The PDK used here is IHP SG13G2 with a modified .lib file: the timing, capacitance and power values were changed, while the .lef, .gds and wire RC files are unchanged. All results below are for the modified .lib, and differ from what the original PDK gives.

File: config.mk
export PLATFORM = ihp-sg13g2
export DESIGN_NAME = multicycle_control_flat
export DESIGN_NICKNAME = d
export VERILOG_FILES = /design/src/rtl/mips_pkg.sv /design/src/rtl/multicycle_control_if.sv /design/src/rtl/multicycle_control.sv /design/src/flat_wrapper.sv
export SDC_FILE = /design/constraint.sdc
export NUM_CORES = 1
export LEC_CHECK = 0
export BUFFER_PORTS_ARGS = -buffer_cell sg13g2_buf_2
export CORE_AREA = 20 20 83 86
export DETAILED_ROUTE_END_ITERATION = 8
export DIE_AREA = 0 0 103 106
export LIB_FILES = /design/modified/sg13g2_stdcell_typ_1p20V_25C.lib
export PLACE_DENSITY = 0.74
export SYNTH_ARGS = -nofsm -noshare
export SYNTH_HDL_FRONTEND = slang
export SYNTH_SLANG_ARGS = --single-unit
File: constraint.sdc
create_clock -name clk -period 0.8 [get_ports clk]
set_clock_uncertainty 0.2 [all_clocks]
set_input_delay 0 -clock clk [delete_from_list [all_inputs] [get_ports clk]]
set_output_delay 0 -clock clk [all_outputs]
set_load 0.005 [all_outputs]
File: src/rtl/mips_pkg.sv
// Shared encodings for the multicycle MIPS controller: FSM states, opcodes,
// ALU operation codes, mux selects and the bundled control word.
package mips_pkg;

    typedef enum logic [3:0] {
        S_FETCH     = 4'd0,
        S_DECODE    = 4'd1,
        S_MEM_ADDR  = 4'd2,
        S_MEM_READ  = 4'd3,
        S_MEM_WB    = 4'd4,
        S_MEM_WRITE = 4'd5,
        S_R_EXEC    = 4'd6,
        S_R_WB      = 4'd7,
        S_BRANCH    = 4'd8,
        S_JUMP      = 4'd9,
        S_I_EXEC    = 4'd10,
        S_I_WB      = 4'd11,
        S_EXCEPT    = 4'd12
    } state_e;

    localparam logic [5:0] OP_R    = 6'd0;
    localparam logic [5:0] OP_J    = 6'd2;
    localparam logic [5:0] OP_BEQ  = 6'd4;
    localparam logic [5:0] OP_BNE  = 6'd5;
    localparam logic [5:0] OP_ADDI = 6'd8;
    localparam logic [5:0] OP_SLTI = 6'd10;
    localparam logic [5:0] OP_ANDI = 6'd12;
    localparam logic [5:0] OP_ORI  = 6'd13;
    localparam logic [5:0] OP_LW   = 6'd35;
    localparam logic [5:0] OP_SW   = 6'd43;

    localparam logic [1:0] ALU_ADD   = 2'b00;
    localparam logic [1:0] ALU_SUB   = 2'b01;
    localparam logic [1:0] ALU_FUNCT = 2'b10;
    localparam logic [1:0] ALU_IOP   = 2'b11;

    // ALU B-operand selects: register, constant 4, immediate, immediate << 2
    localparam logic [1:0] B_REG   = 2'b00;
    localparam logic [1:0] B_FOUR  = 2'b01;
    localparam logic [1:0] B_IMM   = 2'b10;
    localparam logic [1:0] B_SHIMM = 2'b11;

    localparam logic [1:0] PC_ALU    = 2'b00;
    localparam logic [1:0] PC_BRANCH = 2'b01;
    localparam logic [1:0] PC_JUMP   = 2'b10;
    localparam logic [1:0] PC_EXC    = 2'b11;

    typedef struct packed {
        logic       pc_write;
        logic       pc_write_cond;
        logic       branch_ne;
        logic       i_or_d;
        logic       mem_read;
        logic       mem_write;
        logic       mem2reg;
        logic       ir_write;
        logic       reg_write;
        logic       reg_dst;
        logic       alu_src_a;
        logic       exception;
        logic [1:0] alu_src_b;
        logic [1:0] pc_source;
        logic [1:0] alu_op;
    } ctrl_t;

endpackage

File: src/rtl/multicycle_control_if.sv
// Controller <-> datapath signal bundle. master = controller, slave = datapath.
interface multicycle_control_if;
    logic [5:0] opcode;
    logic       mem_ready;
    logic       pc_write;
    logic       pc_write_cond;
    logic       branch_ne;
    logic       i_or_d;
    logic       mem_read;
    logic       mem_write;
    logic       mem2reg;
    logic       ir_write;
    logic       reg_write;
    logic       reg_dst;
    logic       alu_src_a;
    logic       exception;
    logic [1:0] alu_src_b;
    logic [1:0] pc_source;
    logic [1:0] alu_op;
    logic [3:0] state;

    modport master (
        input  opcode, mem_ready,
        output pc_write, pc_write_cond, branch_ne, i_or_d, mem_read, mem_write,
               mem2reg, ir_write, reg_write, reg_dst, alu_src_a, exception,
               alu_src_b, pc_source, alu_op, state
    );

    modport slave (
        output opcode, mem_ready,
        input  pc_write, pc_write_cond, branch_ne, i_or_d, mem_read, mem_write,
               mem2reg, ir_write, reg_write, reg_dst, alu_src_a, exception,
               alu_src_b, pc_source, alu_op, state
    );
endinterface

File: src/rtl/multicycle_control.sv
// Multicycle MIPS control FSM with a memory-wait watchdog that traps to EXCEPT.
// Outputs are decoded combinationally from state, latched opcode and mem_ready.
module multicycle_control
    import mips_pkg::*;
#(
    parameter int TIMEOUT = 15
) (
    input  logic                 clk,
    input  logic                 rst,
    multicycle_control_if.master bus
);

    localparam int            WW      = $clog2(TIMEOUT + 1);
    localparam logic [WW-1:0] TO_LAST = WW'(TIMEOUT - 1);

    state_e        state_q;
    logic [WW-1:0] wait_q;
    logic [5:0]    opc_q;
    logic          timeout;
    ctrl_t         ctrl;

    // The cycle that would make the count reach TIMEOUT is the last one tolerated.
    assign timeout = !bus.mem_ready && (wait_q == TO_LAST);

    always_ff @(posedge clk or posedge rst) begin
        if (rst) begin
            state_q <= S_FETCH;
            wait_q  <= '0;
            opc_q   <= '0;
        end else begin
            wait_q <= '0;
            case (state_q)
                S_FETCH: begin
                    if (bus.mem_ready)  state_q <= S_DECODE;
                    else if (timeout)   state_q <= S_EXCEPT;
                    else                wait_q  <= wait_q + WW'(1);
                end
                S_DECODE: begin
                    opc_q <= bus.opcode;
                    case (bus.opcode)
                        OP_R:                             state_q <= S_R_EXEC;
                        OP_LW, OP_SW:                     state_q <= S_MEM_ADDR;
                        OP_BEQ, OP_BNE:                   state_q <= S_BRANCH;
                        OP_J:                             state_q <= S_JUMP;
                        OP_ADDI, OP_SLTI, OP_ANDI, OP_ORI: state_q <= S_I_EXEC;
                        default:                          state_q <= S_EXCEPT;
                    endcase
                end
                S_MEM_ADDR: state_q <= (opc_q == OP_LW) ? S_MEM_READ : S_MEM_WRITE;
                S_MEM_READ: begin
                    if (bus.mem_ready)  state_q <= S_MEM_WB;
                    else if (timeout)   state_q <= S_EXCEPT;
                    else                wait_q  <= wait_q + WW'(1);
                end
                S_MEM_WRITE: begin
                    if (bus.mem_ready)  state_q <= S_FETCH;
                    else if (timeout)   state_q <= S_EXCEPT;
                    else                wait_q  <= wait_q + WW'(1);
                end
                S_R_EXEC: state_q <= S_R_WB;
                S_I_EXEC: state_q <= S_I_WB;
                default:  state_q <= S_FETCH;
            endcase
        end
    end

    always_comb begin
        ctrl = '0;
        case (state_q)
            S_FETCH: begin
                ctrl.mem_read  = 1'b1;
                ctrl.alu_src_b = B_FOUR;
                ctrl.ir_write  = bus.mem_ready;
                ctrl.pc_write  = bus.mem_ready;
            end
            S_DECODE:   ctrl.alu_src_b = B_SHIMM;
            S_MEM_ADDR: begin
                ctrl.alu_src_a = 1'b1;
                ctrl.alu_src_b = B_IMM;
            end
            S_MEM_READ: begin
                ctrl.mem_read = 1'b1;
                ctrl.i_or_d   = 1'b1;
            end
            S_MEM_WB: begin
                ctrl.reg_write = 1'b1;
                ctrl.mem2reg   = 1'b1;
            end
            S_MEM_WRITE: begin
                ctrl.mem_write = 1'b1;
                ctrl.i_or_d    = 1'b1;
            end
            S_R_EXEC: begin
                ctrl.alu_src_a = 1'b1;
                ctrl.alu_src_b = B_REG;
                ctrl.alu_op    = ALU_FUNCT;
            end
            S_R_WB: begin
                ctrl.reg_write = 1'b1;
                ctrl.reg_dst   = 1'b1;
            end
            S_I_EXEC: begin
                ctrl.alu_src_a = 1'b1;
                ctrl.alu_src_b = B_IMM;
                ctrl.alu_op    = ALU_IOP;
            end
            S_I_WB:     ctrl.reg_write = 1'b1;
            S_BRANCH: begin
                ctrl.alu_src_a     = 1'b1;
                ctrl.alu_src_b     = B_REG;
                ctrl.alu_op        = ALU_SUB;
                ctrl.pc_write_cond = 1'b1;
                ctrl.pc_source     = PC_BRANCH;
                ctrl.branch_ne     = (opc_q == OP_BNE);
            end
            S_JUMP: begin
                ctrl.pc_write  = 1'b1;
                ctrl.pc_source = PC_JUMP;
            end
            S_EXCEPT: begin
                ctrl.exception = 1'b1;
                ctrl.pc_write  = 1'b1;
                ctrl.pc_source = PC_EXC;
            end
            default: ;
        endcase
    end

    assign bus.pc_write      = ctrl.pc_write;
    assign bus.pc_write_cond = ctrl.pc_write_cond;
    assign bus.branch_ne     = ctrl.branch_ne;
    assign bus.i_or_d        = ctrl.i_or_d;
    assign bus.mem_read      = ctrl.mem_read;
    assign bus.mem_write     = ctrl.mem_write;
    assign bus.mem2reg       = ctrl.mem2reg;
    assign bus.ir_write      = ctrl.ir_write;
    assign bus.reg_write     = ctrl.reg_write;
    assign bus.reg_dst       = ctrl.reg_dst;
    assign bus.alu_src_a     = ctrl.alu_src_a;
    assign bus.exception     = ctrl.exception;
    assign bus.alu_src_b     = ctrl.alu_src_b;
    assign bus.pc_source     = ctrl.pc_source;
    assign bus.alu_op        = ctrl.alu_op;
    assign bus.state         = state_q;

endmodule

File: src/flat_wrapper.sv
// flat-port wrapper written by rule: the top's interface ports become plain ports
module multicycle_control_flat import mips_pkg::*;
#(
    parameter int TIMEOUT = 15
)
  (clk, rst, bus_opcode, bus_mem_ready, bus_pc_write, bus_pc_write_cond, bus_branch_ne, bus_i_or_d, bus_mem_read, bus_mem_write, bus_mem2reg, bus_ir_write, bus_reg_write, bus_reg_dst, bus_alu_src_a, bus_exception, bus_alu_src_b, bus_pc_source, bus_alu_op, bus_state);
  multicycle_control_if bus_i ();
  input  logic clk;
  input  logic rst;
  input wire logic [$bits(bus_i.opcode)-1:0] bus_opcode;
  input wire logic [$bits(bus_i.mem_ready)-1:0] bus_mem_ready;
  output wire logic [$bits(bus_i.pc_write)-1:0] bus_pc_write;
  output wire logic [$bits(bus_i.pc_write_cond)-1:0] bus_pc_write_cond;
  output wire logic [$bits(bus_i.branch_ne)-1:0] bus_branch_ne;
  output wire logic [$bits(bus_i.i_or_d)-1:0] bus_i_or_d;
  output wire logic [$bits(bus_i.mem_read)-1:0] bus_mem_read;
  output wire logic [$bits(bus_i.mem_write)-1:0] bus_mem_write;
  output wire logic [$bits(bus_i.mem2reg)-1:0] bus_mem2reg;
  output wire logic [$bits(bus_i.ir_write)-1:0] bus_ir_write;
  output wire logic [$bits(bus_i.reg_write)-1:0] bus_reg_write;
  output wire logic [$bits(bus_i.reg_dst)-1:0] bus_reg_dst;
  output wire logic [$bits(bus_i.alu_src_a)-1:0] bus_alu_src_a;
  output wire logic [$bits(bus_i.exception)-1:0] bus_exception;
  output wire logic [$bits(bus_i.alu_src_b)-1:0] bus_alu_src_b;
  output wire logic [$bits(bus_i.pc_source)-1:0] bus_pc_source;
  output wire logic [$bits(bus_i.alu_op)-1:0] bus_alu_op;
  output wire logic [$bits(bus_i.state)-1:0] bus_state;
  assign bus_i.opcode = bus_opcode;
  assign bus_i.mem_ready = bus_mem_ready;
  assign bus_pc_write = bus_i.pc_write;
  assign bus_pc_write_cond = bus_i.pc_write_cond;
  assign bus_branch_ne = bus_i.branch_ne;
  assign bus_i_or_d = bus_i.i_or_d;
  assign bus_mem_read = bus_i.mem_read;
  assign bus_mem_write = bus_i.mem_write;
  assign bus_mem2reg = bus_i.mem2reg;
  assign bus_ir_write = bus_i.ir_write;
  assign bus_reg_write = bus_i.reg_write;
  assign bus_reg_dst = bus_i.reg_dst;
  assign bus_alu_src_a = bus_i.alu_src_a;
  assign bus_exception = bus_i.exception;
  assign bus_alu_src_b = bus_i.alu_src_b;
  assign bus_pc_source = bus_i.pc_source;
  assign bus_alu_op = bus_i.alu_op;
  assign bus_state = bus_i.state;
  multicycle_control #(.TIMEOUT(TIMEOUT)) u_core (.clk(clk), .rst(rst), .bus(bus_i));
endmodule
File: ihp-sg13g2_excerpts/config.mk
# Some lines of ihp-sg13g2/config.mk
# A value set with ?= is a default, which the design's own settings replace.
export DONT_USE_CELLS += \
sg13g2_lgcp_1 \
sg13g2_sighold \
sg13g2_slgcp_1 \
sg13g2_dfrbp_2
export IO_PLACER_V ?= Metal2
export IO_PLACER_H ?= Metal3
export MIN_ROUTING_LAYER    ?= Metal2
export MAX_ROUTING_LAYER    ?= Metal5
File: ihp-sg13g2_excerpts/tech.lef
# Some lines of ihp-sg13g2/lef/sg13g2_tech.lef
LAYER Metal1
  TYPE ROUTING ;
  DIRECTION HORIZONTAL ;
  PITCH 0.42 ;
  WIDTH 0.16 ;
END Metal1
LAYER Metal2
  TYPE ROUTING ;
  DIRECTION VERTICAL ;
  PITCH 0.48 ;
  WIDTH 0.20 ;
END Metal2
LAYER Metal3
  TYPE ROUTING ;
  DIRECTION HORIZONTAL ;
  PITCH 0.42 ;
  WIDTH 0.20 ;
END Metal3
LAYER Metal4
  TYPE ROUTING ;
  DIRECTION VERTICAL ;
  PITCH 0.48 ;
  WIDTH 0.20 ;
END Metal4
LAYER Metal5
  TYPE ROUTING ;
  DIRECTION HORIZONTAL ;
  PITCH 0.42 ;
  WIDTH 0.20 ;
END Metal5
# Some lines of ihp-sg13g2/lef/sg13g2_stdcell.lef
SITE CoreSite
  CLASS CORE ;
  SIZE 0.48 BY 3.78 ;
END CoreSite
File: ihp-sg13g2_excerpts/setRC.tcl
# Some lines of ihp-sg13g2/setRC.tcl
# Resistance in kohm and capacitance in pF, per um of wire. Final timing uses extracted values instead.
set_layer_rc -layer Metal2 -resistance 2.53519E-03 -capacitance 1.69121E-04
set_layer_rc -layer Metal3 -resistance 1.54329E-03 -capacitance 1.82832E-04
set_layer_rc -layer Metal4 -resistance 6.31424E-04 -capacitance 1.66454E-04
set_layer_rc -layer Metal5 -resistance 6.84051E-04 -capacitance 8.57431E-05
set_wire_rc -signal -resistance 2.07259E-03 -capacitance 1.73072E-04
set_wire_rc -clock -resistance 2.48603E-03 -capacitance 1.44812E-04
File: ihp-sg13g2_excerpts/modified/cells.lib
/* modified .lib: these are not the original PDK's values */
/* An excerpt, not the whole library; the values are the modified ones that the flow read. Cells:
   for some kinds of gate, the type with the most total area after synthesis of run 1. It also
   covers part of the worst setup path after synthesis of run 1. Delay tables are given for some
   arcs of that path, cut to the rows and columns near its slews and loads. Further tables are
   examples, with their first few index points only. Other cells, attributes and tables are omitted.
   */
/* /design/modified/sg13g2_stdcell_typ_1p20V_25C.lib (modified) */
library (sg13g2_stdcell_typ_1p20V_25C) {
  delay_model : table_lookup;
  capacitive_load_unit (1,pf);
  leakage_power_unit : "1pW";
  time_unit : "1ns";
  voltage_unit : "1V";
  nom_voltage : 1.2;
  power_lut_template (POWER_7x7ds1) {
    variable_1 : input_transition_time;
    variable_2 : total_output_net_capacitance;
  }
  lu_table_template (TIMING_DELAY_7x7ds1) {
    variable_1 : input_net_transition;
    variable_2 : total_output_net_capacitance;
  }
  power_lut_template (passive_POWER_7x1ds1) {
    variable_1 : input_transition_time;
  }
  cell (sg13g2_a21oi_1) {
    area : 9.072;
    cell_leakage_power : 155.689;
    pin (Y) {
      direction : "output";
      function : "!((A1*A2)+B1)";
      timing () {
        related_pin : "A1";
        timing_sense : negative_unate;
        timing_type : combinational;
        cell_rise (TIMING_DELAY_7x7ds1) {
          index_1 ("0.0186, 0.0966");
          index_2 ("0.001, 0.0234, 0.039");
          values ( \
            "0.0389355, 0.148323, 0.223051", \
            "0.0602977, 0.175264, 0.250344" \
          );
        }
      }
    }
    pin (A1) {
      direction : "input";
      capacitance : 0.00229058;
    }
    pin (A2) {
      direction : "input";
      capacitance : 0.00231761;
    }
    pin (B1) {
      direction : "input";
      capacitance : 0.0021875;
    }
  }
  cell (sg13g2_and2_1) {
    area : 9.072;
    cell_leakage_power : 129.353;
    pin (X) {
      direction : "output";
      function : "(A*B)";
      timing () {
        related_pin : "A";
        timing_sense : positive_unate;
        timing_type : combinational;
        cell_rise (TIMING_DELAY_7x7ds1) {
          index_1 ("0.0186, 0.0966");
          index_2 ("0.001, 0.0234, 0.039");
          values ( \
            "0.0397785, 0.0810492, 0.107271", \
            "0.0590923, 0.100947, 0.127123" \
          );
        }
      }
    }
    pin (A) {
      direction : "input";
      capacitance : 0.0022883;
    }
    pin (B) {
      direction : "input";
      capacitance : 0.00228251;
    }
  }
  cell (sg13g2_buf_1) {
    area : 7.2576;
    cell_leakage_power : 108.111;
    pin (X) {
      direction : "output";
      function : "A";
      timing () {
        related_pin : "A";
        timing_sense : positive_unate;
        timing_type : combinational;
        cell_rise (TIMING_DELAY_7x7ds1) {
          index_1 ("0.0186, 0.0966");
          index_2 ("0.001, 0.0234");
          values ( \
            "0.0347906, 0.0807205", \
            "0.058082, 0.10446" \
          );
        }
      }
    }
    pin (A) {
      direction : "input";
      capacitance : 0.00185598;
    }
  }
  cell (sg13g2_dfrbpq_1) {
    area : 48.9888;
    cell_leakage_power : 505.411;
    pin (Q) {
      direction : "output";
      function : "IQ";
      timing () {
        related_pin : "CLK";
        timing_sense : non_unate;
        timing_type : rising_edge;
        cell_rise (TIMING_DELAY_7x7ds1) {
          index_1 ("0.0186, 0.0966, 0.174");
          index_2 ("0.001, 0.0234, 0.039");
          values ( \
            "0.112545, 0.15952, 0.190708", \
            "0.139596, 0.186985, 0.218256", \
            "0.158077, 0.20538, 0.236643" \
          );
        }
      }
    }
    pin (CLK) {
      direction : "input";
      capacitance : 0.00290816;
      internal_power () {
        rise_power (passive_POWER_7x1ds1) {
          index_1 ("0.0186, 0.0966, 0.174");
          values ( \
            "0.0193319, 0.0186559, 0.0187021" \
          );
        }
      }
    }
    pin (D) {
      direction : "input";
      capacitance : 0.0014906;
    }
    pin (RESET_B) {
      direction : "input";
      capacitance : 0.00534099;
    }
    ff (IQ,IQN) {
      clear : "RESET_B'";
      clocked_on : "CLK";
      next_state : "D";
    }
  }
  cell (sg13g2_inv_1) {
    area : 5.4432;
    cell_leakage_power : 97.0249;
    pin (Y) {
      direction : "output";
      function : "!(A)";
      timing () {
        related_pin : "A";
        timing_sense : negative_unate;
        timing_type : combinational;
        cell_rise (TIMING_DELAY_7x7ds1) {
          index_1 ("0.0186, 0.0966");
          index_2 ("0.001, 0.0234, 0.039");
          values ( \
            "0.0152179, 0.0628237, 0.0948214", \
            "0.0294767, 0.0942605, 0.127533" \
          );
        }
      }
    }
    pin (A) {
      direction : "input";
      capacitance : 0.0025807;
    }
  }
  cell (sg13g2_mux2_1) {
    area : 18.144;
    cell_leakage_power : 258.656;
    pin (X) {
      direction : "output";
      function : "(!S*A0)+(S*A1)";
      timing () {
        related_pin : "A0";
        timing_sense : positive_unate;
        timing_type : combinational;
        cell_rise (TIMING_DELAY_7x7ds1) {
          index_1 ("0.0186, 0.0966, 0.174");
          index_2 ("0.001, 0.0234, 0.039");
          values ( \
            "0.0528785, 0.100146, 0.129856", \
            "0.0766482, 0.124138, 0.153913", \
            "0.0928234, 0.140911, 0.170782" \
          );
        }
      }
      internal_power () {
        related_pin : "S";
        rise_power (POWER_7x7ds1) {
          index_1 ("0.0186, 0.0966");
          index_2 ("0.001, 0.0234, 0.039");
          values ( \
            "0.00980291, 0.010214, 0.0102437", \
            "0.00970426, 0.0100945, 0.0101575" \
          );
        }
      }
    }
    pin (A0) {
      direction : "input";
      capacitance : 0.0020298;
    }
    pin (A1) {
      direction : "input";
      capacitance : 0.00210577;
    }
    pin (S) {
      direction : "input";
      capacitance : 0.00368673;
    }
  }
  cell (sg13g2_nand2_1) {
    area : 7.2576;
    cell_leakage_power : 160.866;
    pin (Y) {
      direction : "output";
      function : "!(A*B)";
    }
    pin (A) {
      direction : "input";
      capacitance : 0.00288593;
    }
    pin (B) {
      direction : "input";
      capacitance : 0.00297812;
    }
  }
  cell (sg13g2_nand2_2) {
    area : 10.8864;
    pin (Y) {
      direction : "output";
      function : "!(A*B)";
      timing () {
        related_pin : "B";
        timing_sense : negative_unate;
        timing_type : combinational;
        cell_fall (TIMING_DELAY_7x7ds1) {
          index_1 ("0.0186, 0.0966");
          index_2 ("0.001, 0.0468, 0.078");
          values ( \
            "0.0335398, 0.133185, 0.199677", \
            "0.0573555, 0.170153, 0.237361" \
          );
        }
      }
    }
    pin (A) {
      direction : "input";
      capacitance : 0.00559162;
    }
    pin (B) {
      direction : "input";
      capacitance : 0.00571313;
    }
  }
  cell (sg13g2_nand2b_2) {
    area : 14.5152;
    pin (Y) {
      direction : "output";
      function : "!(!A_N*B)";
      timing () {
        related_pin : "A_N";
        timing_sense : positive_unate;
        timing_type : combinational;
        cell_rise (TIMING_DELAY_7x7ds1) {
          index_1 ("0.0186, 0.0966");
          index_2 ("0.001, 0.0468");
          values ( \
            "0.0679004, 0.13623", \
            "0.107314, 0.176272" \
          );
        }
      }
    }
    pin (A_N) {
      direction : "input";
      capacitance : 0.00219968;
    }
    pin (B) {
      direction : "input";
      capacitance : 0.00561566;
    }
  }
  cell (sg13g2_nand3_1) {
    area : 9.072;
    pin (Y) {
      direction : "output";
      function : "!(A*B*C)";
      timing () {
        related_pin : "B";
        timing_sense : negative_unate;
        timing_type : combinational;
        cell_fall (TIMING_DELAY_7x7ds1) {
          index_1 ("0.0186, 0.0966, 0.174");
          index_2 ("0.001, 0.0234, 0.039");
          values ( \
            "0.0533148, 0.188643, 0.281644", \
            "0.0793009, 0.223065, 0.316535", \
            "0.0964369, 0.254611, 0.349713" \
          );
        }
      }
    }
    pin (A) {
      direction : "input";
      capacitance : 0.00287977;
    }
    pin (B) {
      direction : "input";
      capacitance : 0.00300949;
    }
    pin (C) {
      direction : "input";
      capacitance : 0.00297917;
    }
  }
  cell (sg13g2_nor2_1) {
    area : 7.2576;
    cell_leakage_power : 92.8743;
    pin (Y) {
      direction : "output";
      function : "!(A+B)";
      timing () {
        related_pin : "A";
        timing_sense : negative_unate;
        timing_type : combinational;
        cell_rise (TIMING_DELAY_7x7ds1) {
          index_1 ("0.0966, 0.174, 0.3294");
          index_2 ("0.001, 0.0234");
          values ( \
            "0.0623301, 0.193838", \
            "0.0745446, 0.219636", \
            "0.0894946, 0.265016" \
          );
        }
      }
      internal_power () {
        related_pin : "B";
        rise_power (POWER_7x7ds1) {
          index_1 ("0.0186, 0.0966");
          index_2 ("0.001, 0.0234");
          values ( \
            "0.00231879, 0.0027525", \
            "0.0022322, 0.00248956" \
          );
        }
      }
    }
    pin (A) {
      direction : "input";
      capacitance : 0.00231092;
    }
    pin (B) {
      direction : "input";
      capacitance : 0.00221849;
    }
  }
  cell (sg13g2_o21ai_1) {
    area : 9.072;
    cell_leakage_power : 202.624;
    pin (Y) {
      direction : "output";
      function : "!((A1+A2)*B1)";
      timing () {
        related_pin : "A2";
        timing_sense : negative_unate;
        timing_type : combinational;
        cell_rise (TIMING_DELAY_7x7ds1) {
          index_1 ("0.0186, 0.0966, 0.174");
          index_2 ("0.001, 0.0234, 0.039");
          values ( \
            "0.03626, 0.134146, 0.200716", \
            "0.0544964, 0.156235, 0.223024", \
            "0.067296, 0.177813, 0.244873" \
          );
        }
      }
    }
    pin (A1) {
      direction : "input";
      capacitance : 0.00313554;
    }
    pin (A2) {
      direction : "input";
      capacitance : 0.00310676;
    }
    pin (B1) {
      direction : "input";
      capacitance : 0.00298496;
    }
  }
  cell (sg13g2_or2_1) {
    area : 9.072;
    cell_leakage_power : 219.449;
    pin (X) {
      direction : "output";
      function : "(A+B)";
      timing () {
        related_pin : "A";
        timing_sense : positive_unate;
        timing_type : combinational;
        cell_rise (TIMING_DELAY_7x7ds1) {
          index_1 ("0.0186, 0.0966");
          index_2 ("0.001, 0.0234, 0.039");
          values ( \
            "0.0501664, 0.108883, 0.147539", \
            "0.0832421, 0.142425, 0.181127" \
          );
        }
      }
    }
    pin (A) {
      direction : "input";
      capacitance : 0.00259219;
    }
    pin (B) {
      direction : "input";
      capacitance : 0.00241198;
    }
  }
  cell (sg13g2_xor2_1) {
    area : 14.5152;
    cell_leakage_power : 203.299;
    pin (X) {
      direction : "output";
      function : "(A^B)";
      timing () {
        related_pin : "A";
        timing_sense : non_unate;
        timing_type : combinational;
        cell_rise (TIMING_DELAY_7x7ds1) {
          index_1 ("0.0186, 0.0966");
          index_2 ("0.001, 0.0234");
          values ( \
            "0.0364102, 0.118214", \
            "0.0541506, 0.138736" \
          );
        }
      }
    }
    pin (A) {
      direction : "input";
      capacitance : 0.00551546;
    }
    pin (B) {
      direction : "input";
      capacitance : 0.00493019;
    }
  }
}
# results with the modified .lib
# Word level (Yosys, flattened, before mapping)
# Cells that the tools add are included.
[word_totals]
regBits = 14
in_bits = 9
output_inout_bits = 22
elab_cells = 66
[op_classes]
eq_ne = 24
add_sub_neg = 1
n_reduce_logical = 14
mux = 24
[op_table]
columns = ["operator", "n"]
rows = [
  ["$mux W4", 7],
  ["$pmux W4 S7", 1],
  ["$eq A4 B4 Y1 const B", 6],
  ["$eq A6 B4 Y1 const B", 4],
  ["$pmux W4 S5", 1],
  ["$eq A6 B3 Y1 const B", 3],
  ["$eq A6 B6 Y1 const B", 3],
  ["$pmux W2 S3", 3],
  ["$eq A4 B3 Y1 const B", 4],
  ["$reduce_or A2 Y1", 6],
  ["$mux W1", 9],
  ["$eq A4 B2 Y1 const B", 2],
  ["$reduce_or A4 Y1", 2],
  ["$eq A6 B2 Y1 const B", 1],
  ["$logic_not A6 Y1", 1],
  ["$reduce_or A3 Y1", 2],
  ["$add A4 B1 Y4 const B", 1],
  ["$eq A4 B1 Y1 const B", 1],
  ["$logic_not A4 Y1", 1],
  ["$mux W3", 1],
  ["$mux W2", 1],
  ["$pmux W1 S2", 1],
  ["$logic_and A1 B1 Y1", 1],
  ["$logic_not A1 Y1", 1],
]

# Depth between registers and ports, before layout
# Gate-level depths: netlist of run 1.
[depth]
ltp_word = 5
ltp_mapped = 6
mapped_depth_nobuf = 5

# Least setup slack after synthesis of run 1
# No wires, ideal clock.
[synth_timing]
path_kind = "register to register"
start = "reg u_core.state_q[0], in the netlist u_core.bus.state[0]"
end = "reg u_core.wait_q[1]"
setup_ns = 0.088
path_stages_with_launch = 6
n_path_buf = 0
required_ns = 0.512
arrival_ns = 0.555
path_slack_ns = -0.043
synth_period_minus_slack_ns = 0.843
cell_sequence = "dfrbpq_1 > nand2b_2 > nand2_2 > o21ai_1 > nand3_1 > nor2_1"
[synth_via]
elab_chain_len = 3
elab_cells_between_ends = 5
classes_between = "eq/ne (2); mux (1); reduce/logical (2)"
[synth_rtl]
columns = ["item", "line", "source"]
rows = [
  ["from (decl)", "multicycle_control.sv:16", "state_e state_q;"],
  ["from (signal assigned)", "multicycle_control.sv:49", "S_MEM_ADDR: state_q <= (opc_q == OP_LW) ? S_MEM_READ : S_MEM_WRITE;"],
  ["$eq A4 B2 Y1 (tied with other cells)", "multicycle_control.sv:32", "case (state_q)"],
  ["$reduce_or A3 Y1 (no source line) *", "-", ""],
  ["$mux W4 *", "-", ""],
  ["to (signal assigned)", "multicycle_control.sv:36", "else wait_q <= wait_q + WW'(1);"],
  ["to (signal assigned)", "multicycle_control.sv:53", "else wait_q <= wait_q + WW'(1);"],
  ["to (signal assigned)", "multicycle_control.sv:58", "else wait_q <= wait_q + WW'(1);"],
  ["to (decl)", "multicycle_control.sv:17", "logic [WW-1:0] wait_q;"],
]
# Mark *: on every way between the ends. The rest lies on a longest branch, timed or not.
# A chain may end at the register's enable or synchronous reset.

# Worst setup path after layout of run 1
[layout_timing]
start = "reg u_core.opc_q[1]"
end = "reg u_core.state_q[2], in the netlist u_core.bus.state[2]"
[layout_via]
elab_chain_len = 3
[layout_rtl]
columns = ["item", "line", "source"]
rows = [
  ["from (decl)", "multicycle_control.sv:18", "logic [5:0] opc_q;"],
  ["from (signal assigned)", "multicycle_control.sv:39", "opc_q <= bus.opcode;"],
  ["$eq A6 B6 Y1", "multicycle_control.sv:49", ""],
  ["$mux W3", "multicycle_control.sv:49", ""],
  ["$pmux W4 S7", "multicycle_control.sv:32", ""],
]
# Every way passes these cells.

# Cells and area after synthesis of run 1, for the excerpt's cell types
[synth_cells_by_type]
columns = ["cell_type", "n", "area_um2"]
rows = [
  ["dfrbpq_1", 14, 685.8],
  ["nor2_1", 19, 137.9],
  ["mux2_1", 7, 127.0],
  ["o21ai_1", 10, 90.7],
  ["nand2_1", 11, 79.8],
  ["a21oi_1", 7, 63.5],
  ["and2_1", 7, 63.5],
  ["xor2_1", 3, 43.5],
  ["nand3_1", 4, 36.3],
  ["buf_1", 3, 21.8],
  ["or2_1", 2, 18.1],
  ["inv_1", 3, 16.3],
  ["nand2b_2", 1, 14.5],
  ["nand2_2", 1, 10.9],
  ["types not in the excerpt (14)", 34, 364.5],
  ["total", 126, 1774.3],
]

# Cell delays on the worst setup path before layout of run 1
# No wires, ideal clock.
[synth_path_start]
path_kind = "register to register"
launch_clock_arrival_ns = 0.0000
[synth_arcs]
columns = ["cell_type", "pins", "edges", "in_slew_ns", "load_cap_pF", "cell_delay_ns", "out_arrival_ns"]
rows = [
  ["dfrbpq_1", "CLK->Q", "rise->rise", 0.0000, 0.0215, 0.1490, 0.1490],
  ["nand2b_2", "A_N->Y", "rise->rise", 0.0690, 0.0135, 0.1122, 0.2612],
  ["nand2_2", "B->Y", "rise->fall", 0.0465, 0.0102, 0.0630, 0.3242],
  ["o21ai_1", "A2->Y", "fall->rise", 0.0501, 0.0031, 0.0530, 0.3772],
  ["nand3_1", "B->Y", "rise->fall", 0.0446, 0.0092, 0.1123, 0.4895],
  ["nor2_1", "A->Y", "fall->rise", 0.1010, 0.0015, 0.0659, 0.5553],
]
[synth_capture]
arrival_ns = 0.5553
required_ns = 0.5124
path_slack_ns = -0.0430

# results with the modified .lib
==> metrics.md, run 1 <==
| Metric | Value |
|---|---|
| Violated checks | `hold timing, setup timing` |
| Worst vdd ir | `41.1 mV` |
| CTS tree | `built` |
| Fillcell total | `151` |
| Endpoints failing setup | `26` |
| Worst path required time | `640 ps` |
| Placed Cells | `192` |
| Wire per inst | `25.9 microns` |
| Core footprint | `0.00377 sq mm` |
| Global-route wire length before repair | `7870 microns` |
| Chip Height | `106 microns` |
| Setup CP Type | `register to register` |
| Final worst slack | `-188 ps` |
| Warnings from Yosys | `1` |
| GR Util All Layers | `6.45%` |
| Synth area leaders | `dfrbpq_1 39%, nor2_1 7.8%, mux2_1 7.2%` |
| Final period util | `123%` |
| Most numerous cell in the Yosys netlist | `nor2_1` |
| Dpl hpwl | `3400 microns` |
| Largest area contributor in the netlist | `dfrbpq_1` |
| Via density | `6.05` |
| Syn avg cell area | `14.1 sq um` |
| #FFs+latches synth | `14` |
| Area delta synth->final | `67.1%` |
| PortBufs | `30` |
| Setup crit start kind | `register` |
| Fin area | `0.00296 sq mm` |
| Syn nets | `135` |
| Starting Density | `47.0%` |
| Slew @ Worst Pin | `178 ps` |
| Non-filler instance count after layout | `225` |
| Crit-path max FO | `2` |
| Worst hold margin | `-13.1 ps` |
| Top cell type's share of synthesized area | `38.7%` |
| Synth cell count leaders | `19 x nor2_1, 14 x dfrbpq_1, 11 x nand2_1` |
| Share of cells above drive strength 1 | `42.2%` |
| TAP cells | `0` |
| Post-synthesis cell type count | `28` |
| Fin nets | `235` |
| Slew HR | `92.9%` |
| Mapped Cells | `126` |
| Reg2Reg Depth | `5` |
| Unrepaired setup endpoints after global routing | `yes` |
| Row cnt | `16` |
| Pre-CTS worst setup slack | `-42.2 ps` |
| Placer congestion estimate | `0.516` |
| Min Tclk post-route | `988 ps` |
| CTS max path bufs | `2` |
| Max-fanout violation count | `0` |
| Register area share after synthesis | `38.7%` |
| Dominant synthesized flop cell | `dfrbpq_1` |
| Chip width | `103 microns` |
| CTS Root Cell | `buf_2` |
| Full die area | `0.0109 sq mm` |
| Crit. End Element | `register` |
| Hold Path Depth | `6` |
| HP Class | `primary input to register` |
| Total CTS buffers | `3` |
| Placed inst area | `0.00231 sq mm` |
| # DRC | `0` |
| Util after Layout | `78.6%` |
| # clock sinks | `14` |
| Latest clock arrival within the worst-skew pair | `120 ps` |
| F_max | `1.01 GHz` |
| Initial antenna violation count | `0` |
| Max Cap Viol | `0` |
| Status | `finished, violations left` |
| Vias in the first global route | `1216` |
| Largest net degree at the start of global routing | `9` |
| PD cells | `1670 mW/mm^2` |
| Diodes inserted | `0` |
| Clock Pin Slew Worst Setup and Hold Paths | `60 ps` |
| Ports | `31` |
| Total global routing overflow | `0` |
| H-tree depth | `1` |
| Final ANT Viol Nets | `0` |
| Final wirelength | `5820 microns` |
| Crit path DAT | `830 ps` |
| Final hold viol count | `1` |
| Detailed Route Iter0 Violations | `136` |
| Post-Syn Area | `0.00177 sq mm` |
| First drt pass iteration count | `4` |
| Routed vias | `1361` |
| Leak | `98.6 nW` |
| Pins Over Slew Limit | `0` |
==> final cells by class <==
| class | instances | area (sq um) | area share (%) |
|---|---|---|---|
| clock buffer | 4 | 34.5 | 1.16 |
| inverter | 4 | 29.0 | 0.979 |
| multi-input combinational | 102 | 1140 | 38.5 |
| sequential | 14 | 691 | 23.3 |
| timing repair buffer | 101 | 1070 | 36.0 |
==> report_power, final <==
part,total [W],internal (W),switching (W)
logic,0.00231,0.00142,0.000886
clock network,0.000260,0.000112,0.000148
registers,0.00238,0.00227,0.000107
==> logic make-up after synthesis <==
logic type / count (synthesis) / share of synthesized area, %
buffers and inverters: 10 / 4.40
AND/OR/NAND/NOR: 68 / 33.7
multiplexers: 7 / 7.16
AO/OA/AOI/OAI: 22 / 12.0
flip-flops: 14 / 38.7
XOR/XNOR: 5 / 4.09
==> registers in the layout (all words and copies together) (netlist names) <==
register / count
u_core.bus.state: 4
u_core.opc_q: 6
u_core.wait_q: 4
==> worst paths after layout <==
kind | start | end | slack (ps)
max | u_core.opc_q[1]$_DFFE_PP0P_ | u_core.bus.state[2]$_DFF_PP0_ | -190
min | bus_opcode[3] | u_core.bus.state[3]$_DFF_PP0_ | -10
max reg2reg | u_core.opc_q[1]$_DFFE_PP0P_ | u_core.bus.state[2]$_DFF_PP0_ | -190
min reg2reg | u_core.opc_q[5]$_DFFE_PP0P_ | u_core.opc_q[5]$_DFFE_PP0P_ | 40
max in group asynchronous | rst | u_core.opc_q[2]$_DFFE_PP0P_ | 70
min in group asynchronous | rst | u_core.bus.state[1]$_DFF_PP0_ | 200
==> metrics by stage <==
step | setup TNS (ps) | total power, W
global placement | -141 | 0.00384
CTS | -466 | 0.00441
floorplan | -2.01 | 0.00316
detailed placement | -203 | 0.00388
global route | -3100 | 0.00514
finish | -2010 | 0.00494
==> critical path, cell delays in order, from the launching register on <==
cell and delay [ps]:
dfrbpq_1 140, nor2b_1 100, nand4_1 200, buf_1 80, a221oi_1 130, o21ai_1 50
==> placed cells by master, fill, tap and decap left out, types with 4 or more instances in the layout <==
cell type and count:
dlygate4sd3_1 10, buf_1 38, and2_1 4, o21ai_1 10
nor2_1 8, a21oi_1 5, nor3_2 4, nand2_1 5
mux2_1 7, nand3_1 4, dfrbpq_1 11, buf_8 9
nor2_2 11, buf_2 45, nand2_2 7, a22oi_1 4
==> per-layer routing <==
metal   vias to the layer above  GRT usage [%]  part of all wire, %  wire [microns]
Metal1                      640              -                    -               -
Metal2                      637           18.7                   55            3220
Metal3                       84           8.56                   36            2120
Metal4                        0          0.138                  8.4             489
Metal5                        -              0                    0               0
==> timing repair <==
item                                    4_1_cts  5_1_grt
hold buffers                                 10        0
setup buffers                                11        9
gates resized for setup                      29       36
hold endpoints to repair                     21        0
endpoints found under the setup margin       26       30
pin swaps                                     7       14
No activity file was read; power rests on OpenSTA's default activity.
==> run 2: changes to the inputs <==
- TNS_END_PERCENT: not set -> 50
# results with the modified .lib
==> run 2 against run 1 <==
Effect of this change: the run ends with setup timing unresolved; combinational power decreased by 10%; setup slack improved by 91 ps; non-clock buffer count decreased by 1; wire length decreased by 4.3%; worst hold slack improved by 18 ps; first-iteration DRC count decreased by 1.5%; clock power about the same; maximum frequency increased by 10%; sequential power about the same; die area unchanged.
==> metrics.md, run 2 (synthesized netlist as in run 1, its figures left out) <==
| Metric | Value |
|---|---|
| Largest net degree at the start of global routing | `9 (unchanged)` |
| Min Tclk post-route | `896 ps (-91.3 ps)` |
| Total CTS buffers | `3 (unchanged)` |
| Diodes inserted | `0 (unchanged)` |
| Violated checks | `setup timing` |
| Slew @ Worst Pin | `155 ps (-22.7 ps)` |
| HP Class | `primary input to register` |
| F_max | `1.12 GHz (+10%)` |
| Worst path required time | `600 ps (-40 ps)` |
| Endpoints failing setup | `25 (-3.8%)` |
| First drt pass iteration count | `4 (unchanged)` |
| CTS tree | `built` |
| Critical path, cell by cell | `nand2b_1, nand2_2, buf_1, nor3_2, buf_1, buf_2` |
| Starting Density | `47.0% (unchanged)` |
| Vias in the first global route | `1178 (-3.1%)` |
| Crit-path leading delay family | `simple AND/OR/NAND/NOR gates` |
| Non-filler instance count after layout | `224 (-0.44%)` |
| Row cnt | `16 (unchanged)` |
| Initial antenna violation count | `0 (unchanged)` |
| PortBufs | `30 (unchanged)` |
| TAP cells | `0 (unchanged)` |
| Clock Pin Slew Worst Setup and Hold Paths | `60 ps (about the same)` |
| Slew HR | `93.8% (+0.91 points)` |
| Via density | `5.96 (-1.4%)` |
| Placed Cells | `192 (unchanged)` |
| GRT Metal3 Usage | `8.49% (-0.066 points)` |
| Pins Over Slew Limit | `0 (unchanged)` |
| Area delta synth->final | `63.9%` |
| Final hold viol count | `0 (-1)` |
| Fin nets | `234 (-0.43%)` |
| Crit-path max FO | `4 (+2)` |
| Worst vdd ir | `18.2 mV (-56%)` |
| Crit path top cell by count | `buf_1` |
| Status | `finished, violations left` |
| Max incr delay on CP | `160 ps (-40 ps)` |
| Fillcell total | `152 (+0.66%)` |
| Placed inst area | `0.00231 sq mm (unchanged)` |
| # DRC | `0 (unchanged)` |
| Final period util | `112% (-11 points)` |
| Busiest layer in global routing | `Metal2` |
| Max-fanout violation count | `0 (unchanged)` |
| Final worst slack | `-96.2 ps (+91.3 ps)` |
| Final wirelength | `5570 microns (-4.3%)` |
| Metal4 GRT Util | `0% (-0.14 points)` |
| Critical path's slowest cell | `dfrbpq_2` |
| Worst hold margin | `4.92 ps (+18.0 ps)` |
| Setup crit start kind | `register` |
| Global-route wire length before repair | `7570 microns (-3.8%)` |
| # clock sinks | `14 (unchanged)` |
| WP buf/inv | `3 (+2)` |
| H-tree depth | `1 (unchanged)` |
| Unrepaired setup endpoints after global routing | `yes` |
| Share of cells above drive strength 1 | `39.3% (-2.9 points)` |
| Ports | `31 (unchanged)` |
| Final ANT Viol Nets | `0 (unchanged)` |
| Most frequent cells in the layout | `43 x buf_2, 43 x buf_1` |
| CTS Root Cell | `buf_2` |
| CTS max path bufs | `2 (unchanged)` |
| Max Cap Viol | `0 (unchanged)` |
| Leak | `104 nW (+5.1%)` |
| Placer congestion estimate | `0.514 (-0.48%)` |
| Detailed Route Iter0 Violations | `134 (-1.5%)` |
| Setup CP Type | `register to output port` |
| Total global routing overflow | `0 (unchanged)` |
| Crit. End Element | `output port` |
| Fin area | `0.00291 sq mm (-1.9%)` |
| GR Util All Layers | `6.27% (-0.18 points)` |
| Chip width | `103 microns (unchanged)` |
| Full die area | `0.0109 sq mm (unchanged)` |
| Crit path DAT | `700 ps (-130 ps)` |
| Routed vias | `1336 (-1.8%)` |
| Latest clock arrival within the worst-skew pair | `120 ps (about the same)` |
| Dpl hpwl | `3660 microns (+7.4%)` |
| Wire per inst | `24.9 microns (-3.8%)` |
| Reg with most FFs | `u_core.opc_q` |
| Chip Height | `106 microns (unchanged)` |
| Final Power | `0.00472 W (-4.5%)` |
| Pre-CTS worst setup slack | `-58.5 ps (-16.3 ps)` |
| Largest register FFs | `6 (unchanged)` |
| PD cells | `1620 mW/mm^2 (-2.7%)` |
| Metal2 Use GR | `18.1% (-0.64 points)` |
| Core footprint | `0.00377 sq mm (unchanged)` |
## run 2: changes by cell type in the layout (fill, tap and decap cells not counted), sizes merged
cell	previous run	this run
buf	95	94
## run 2: tightest hold or removal path, delay by kind of cell
family          cells  cell delay (ps)
compound gates      3              170
buf+inv             1               40
simple gates        2               90
## run 2: repair_timing
item,4_1_cts,5_1_grt
hold buffers,7,3
gates cloned,0,0
setup buffers,7,12
pin swaps,5,16
setup endpoints to repair,29,30
gates resized for setup,34,21
endpoints found under the hold margin,21,3
## run 2: metal layers
metal | wire, microns | share of wire [%]
Metal2 | 2890 | 52
Metal3 | 2080 | 37
Metal4 | 599 | 11
Metal5 | 0 | 0
## run 2: layout make-up
cell class / instances / area [sq um] / share of cell area, %
clock buffers: 4 / 34.5 / 1.19
inverters: 4 / 27.2 / 0.936
multi-input cells: 102 / 1140 / 39.2
flip-flops and latches: 14 / 693 / 23.8
repair buffers: 100 / 1010 / 34.9
## run 2: through the flow
stage / setup TNS, ps / util, %
after floorplan: -5.76 / -
after global placement: -148 / 61.2
after detailed placement: -330 / 61.2
after CTS: -586 / 70.4
after global routing: -2570 / 77.1
final: -1480 / 77.1
## run 2: power breakdown
group / internal, W / total, W / switching [W]
clock network: 0.000112 / 0.000260 / 0.000148
registers: 0.00228 / 0.00238 / 0.000105
logic: 0.00124 / 0.00208 / 0.000836
total: 0.00363 / 0.00472 / 0.00109
## run 2: final timing paths
check                                              start                            end  slack, ps  cells past startpoint
min                                        bus_opcode[3]  u_core.bus.state[1]$_DFF_PP0_          5                      6
max                        u_core.bus.state[1]$_DFF_PP0_                   bus_mem_read       -100                      6
max in group asynchronous                            rst     u_core.wait_q[2]$_DFF_PP0_         80                      4
max reg2reg                u_core.bus.state[1]$_DFF_PP0_  u_core.bus.state[2]$_DFF_PP0_        -80                      7
min reg2reg                  u_core.opc_q[0]$_DFFE_PP0P_    u_core.opc_q[0]$_DFFE_PP0P_         30                      1
min in group asynchronous                            rst    u_core.opc_q[3]$_DFFE_PP0P_        190                      3
==> run 3: changes to the inputs <==
==> constraint.sdc (replaced) <==
create_clock -name clk -period 0.8 [get_ports clk]
set_clock_uncertainty 0.2 [all_clocks]
set_input_delay 0.08 -clock clk [delete_from_list [all_inputs] [get_ports clk]]
set_output_delay 0.08 -clock clk [all_outputs]
set_load 0.005 [all_outputs]
# results with the modified .lib
==> run 3 against run 2 <==
Effect of this change: the flow finishes with violations (hold timing, setup timing); utilization down 2.4 points; register-to-register slack worse by 60 ps; sequential share of layout area up 0.77 points; wire length down 1.5%; power down 1.2%; worst hold slack worse by 7.1 ps; maximum frequency shrank 8.0%; first-iteration DRC count is 12% lower; clock power is 7% higher; die area stayed put.
==> metrics.md, run 3 (synthesized netlist as in run 1, its figures left out) <==
| Metric | Value |
|---|---|
| Worst vdd ir | `10.8 mV (-41%)` |
| First drt pass iteration count | `4 (unchanged)` |
| GR Util All Layers | `6.49% (+0.22 points)` |
| Switch share | `23.4% (+0.28 points)` |
| Unrepaired setup endpoints after global routing | `yes` |
| Fin nets | `231 (-1.3%)` |
| Latest clock arrival within the worst-skew pair | `130 ps (about the same)` |
| Worst Hold Endpoint | `u_core.bus.state[3]$_DFF_PP0_` |
| Vias in the first global route | `1203 (+2.1%)` |
| Final ANT Viol Nets | `0 (unchanged)` |
| Detailed Route Iter0 Violations | `118 (-12%)` |
| Metal4 GRT Util | `0.322% (+0.32 points)` |
| Final period util | `122% (+9.8 points)` |
| Largest net degree at the start of global routing | `9 (unchanged)` |
| Slew @ Worst Pin | `152 ps (-2.53 ps)` |
| Crit. End Element | `output port` |
| Hold Path Origin | `bus_opcode[2]` |
| Pins Over Slew Limit | `0 (unchanged)` |
| Crit-path max FO | `6 (+2)` |
| CTS Root Cell | `buf_2` |
| Min Tclk post-route | `974 ps (+78.2 ps)` |
| Starting Density | `47.0% (unchanged)` |
| Total CTS buffers | `3 (unchanged)` |
| Final Power | `0.00466 W (-1.2%)` |
| Largest register FFs | `6 (unchanged)` |
| Setup CP Type | `register to output port` |
| Endpoints failing setup | `32 (+28%)` |
| Final worst slack | `-174 ps (-78.2 ps)` |
| Max Cap Viol | `0 (unchanged)` |
| Fillcell total | `165 (+8.6%)` |
| Crit path DAT | `690 ps (about the same)` |
| Busiest layer in global routing | `Metal2` |
| Leak | `107 nW (+3.5%)` |
| CTS max path bufs | `2 (unchanged)` |
| TAP cells | `0 (unchanged)` |
| Sequential Power Share | `51.1% (+0.6 points)` |
| Fin area | `0.00282 sq mm (-3.1%)` |
| Clock share of power | `5.9% (+0.4 points)` |
| # DRC | `0 (unchanged)` |
| Final wirelength | `5490 microns (-1.5%)` |
| Setup crit start kind | `register` |
| Initial antenna violation count | `0 (unchanged)` |
| Area delta synth->final | `58.8%` |
| Metal2 Use GR | `19.1% (+1.0 points)` |
| R2R Setup Slk | `-140 ps (-60 ps)` |
| Hold Path Depth | `5 (-1)` |
| Commonest non-fill, non-tap cell in the layout | `buf_2` |
| Full die area | `0.0109 sq mm (unchanged)` |
| Via density | `5.81 (-2.6%)` |
| Reg with most FFs | `u_core.opc_q` |
| GRT Metal3 Usage | `8.29% (-0.20 points)` |
| Dpl hpwl | `3770 microns (+3.0%)` |
| Slew HR | `93.9% (+0.10 points)` |
| Status | `finished, violations left` |
| F_max | `1.03 GHz (-8.0%)` |
| Placer congestion estimate | `0.507 (-1.3%)` |
| Clock Pin Slew Worst Setup and Hold Paths | `70 ps (about the same)` |
| Reg2Reg Depth | `7 (unchanged)` |
| Chip width | `103 microns (unchanged)` |
| Combinational power share | `42.9% (-1.1 points)` |
| # clock sinks | `14 (unchanged)` |
| Multi-input logic area | `0.00114 sq mm (+0.48%)` |
| Pre-CTS worst setup slack | `-85.7 ps (-27.2 ps)` |
| CTS tree | `built` |
| Ports | `31 (unchanged)` |
| FF/Latch Area | `693 sq um (unchanged)` |
| Diodes inserted | `0 (unchanged)` |
| Final hold viol count | `1 (+1)` |
| Total global routing overflow | `0 (unchanged)` |
| PortBufs | `30 (unchanged)` |
| Row cnt | `16 (unchanged)` |
| Chip Height | `106 microns (unchanged)` |
| PD cells | `1650 mW/mm^2 (+2.0%)` |
| Max-fanout violation count | `0 (unchanged)` |
| Share of cells above drive strength 1 | `43.0% (+3.7 points)` |
| Worst path required time | `520 ps (-80 ps)` |
| Internal power | `0.00357 W (-1.6%)` |
| Crit Reg-Reg Endpoint | `u_core.wait_q[0]$_DFF_PP0_` |
| Global-route wire length before repair | `7770 microns (+2.7%)` |
| HP Class | `primary input to register` |
| Worst R2R Start | `u_core.bus.state[0]$_DFF_PP0_` |
| H-tree depth | `1 (unchanged)` |
| Util after Layout | `74.7% (-2.4 points)` |
| Violated checks | `hold timing, setup timing` |
| Most frequent cells in the layout | `51 x buf_2, 38 x buf_1, 12 x nor2_2` |
| Routed vias | `1284 (-3.9%)` |
| Wire per inst | `24.8 microns (-0.13%)` |
| Placed inst area | `0.00234 sq mm (+1.5%)` |
| Worst hold margin | `-2.21 ps (-7.12 ps)` |
| Net Switching | `0.00109 W (about the same)` |
| Core footprint | `0.00377 sq mm (unchanged)` |
## run 3: how the worst max path moves through the flow
| stage | cells past startpoint | startpoint | endpoint |
|---|---|---|---|
| after floorplan | 5 | u_core.bus.state[1]$_DFF_PP0_ | u_core.wait_q[3]$_DFF_PP0_ |
| after global placement | 5 | u_core.opc_q[1]$_DFFE_PP0P_ | u_core.bus.state[1]$_DFF_PP0_ |
| after detailed placement | 5 | u_core.wait_q[3]$_DFF_PP0_ | u_core.bus.state[0]$_DFF_PP0_ |
| after CTS | 6 | u_core.bus.state[0]$_DFF_PP0_ | bus_mem_read |
| after global routing | 6 | u_core.bus.state[0]$_DFF_PP0_ | bus_mem_read |
| final | 6 | u_core.bus.state[0]$_DFF_PP0_ | bus_mem_read |
## run 3: timing repair
item / CTS / global route
hold buffers: 8 / 0
pin swaps: 8 / 9
endpoints found under the hold margin: 13 / 0
gates resized for setup: 29 / 26
setup buffers: 8 / 9
setup endpoints to repair: 32 / 33
## run 3: final cells by class
| cell class | count | share of cell area, % |
|---|---|---|
| repair buffers | 97 | 32.6 |
| clock buffers | 4 | 1.22 |
| flip-flops and latches | 14 | 24.6 |
| inverters | 4 | 0.901 |
| multi-input cells | 102 | 40.6 |
## run 3: routing by layer
layer   routed length (microns)  vias up  part of all wire, %
Metal1                        -      632                    -
Metal2                     3180      595                   58
Metal3                     1980       57                   36
Metal4                      328        0                  6.0
Metal5                        0        -                    0
## run 3: through the flow
step           TNS (ps)  std cells
2_1_floorplan     -5.76        126
3_3_place_gp       -280        196
3_5_place_dp       -484        196
4_1_cts           -2390        216
5_1_grt           -4280        221
6_report          -3060        221
## run 3: power groups by stage
stage	combinational [W]	clock [W]	sequential [W]
2_1_floorplan	0.000786	0	0.00237
3_3_place_gp	0.00149	0	0.00237
3_5_place_dp	0.00154	0	0.00239
4_1_cts	0.00178	0.000273	0.00236
5_1_grt	0.00215	0.000304	0.00240
6_report	0.00200	0.000277	0.00238
## run 3: critical path: stages (launching register included)
cell and delay, ps:
dfrbpq_2 160, nand2b_2 100, nand2_2 50, buf_2 60, nor3_2 80, buf_1 60
buf_2 50
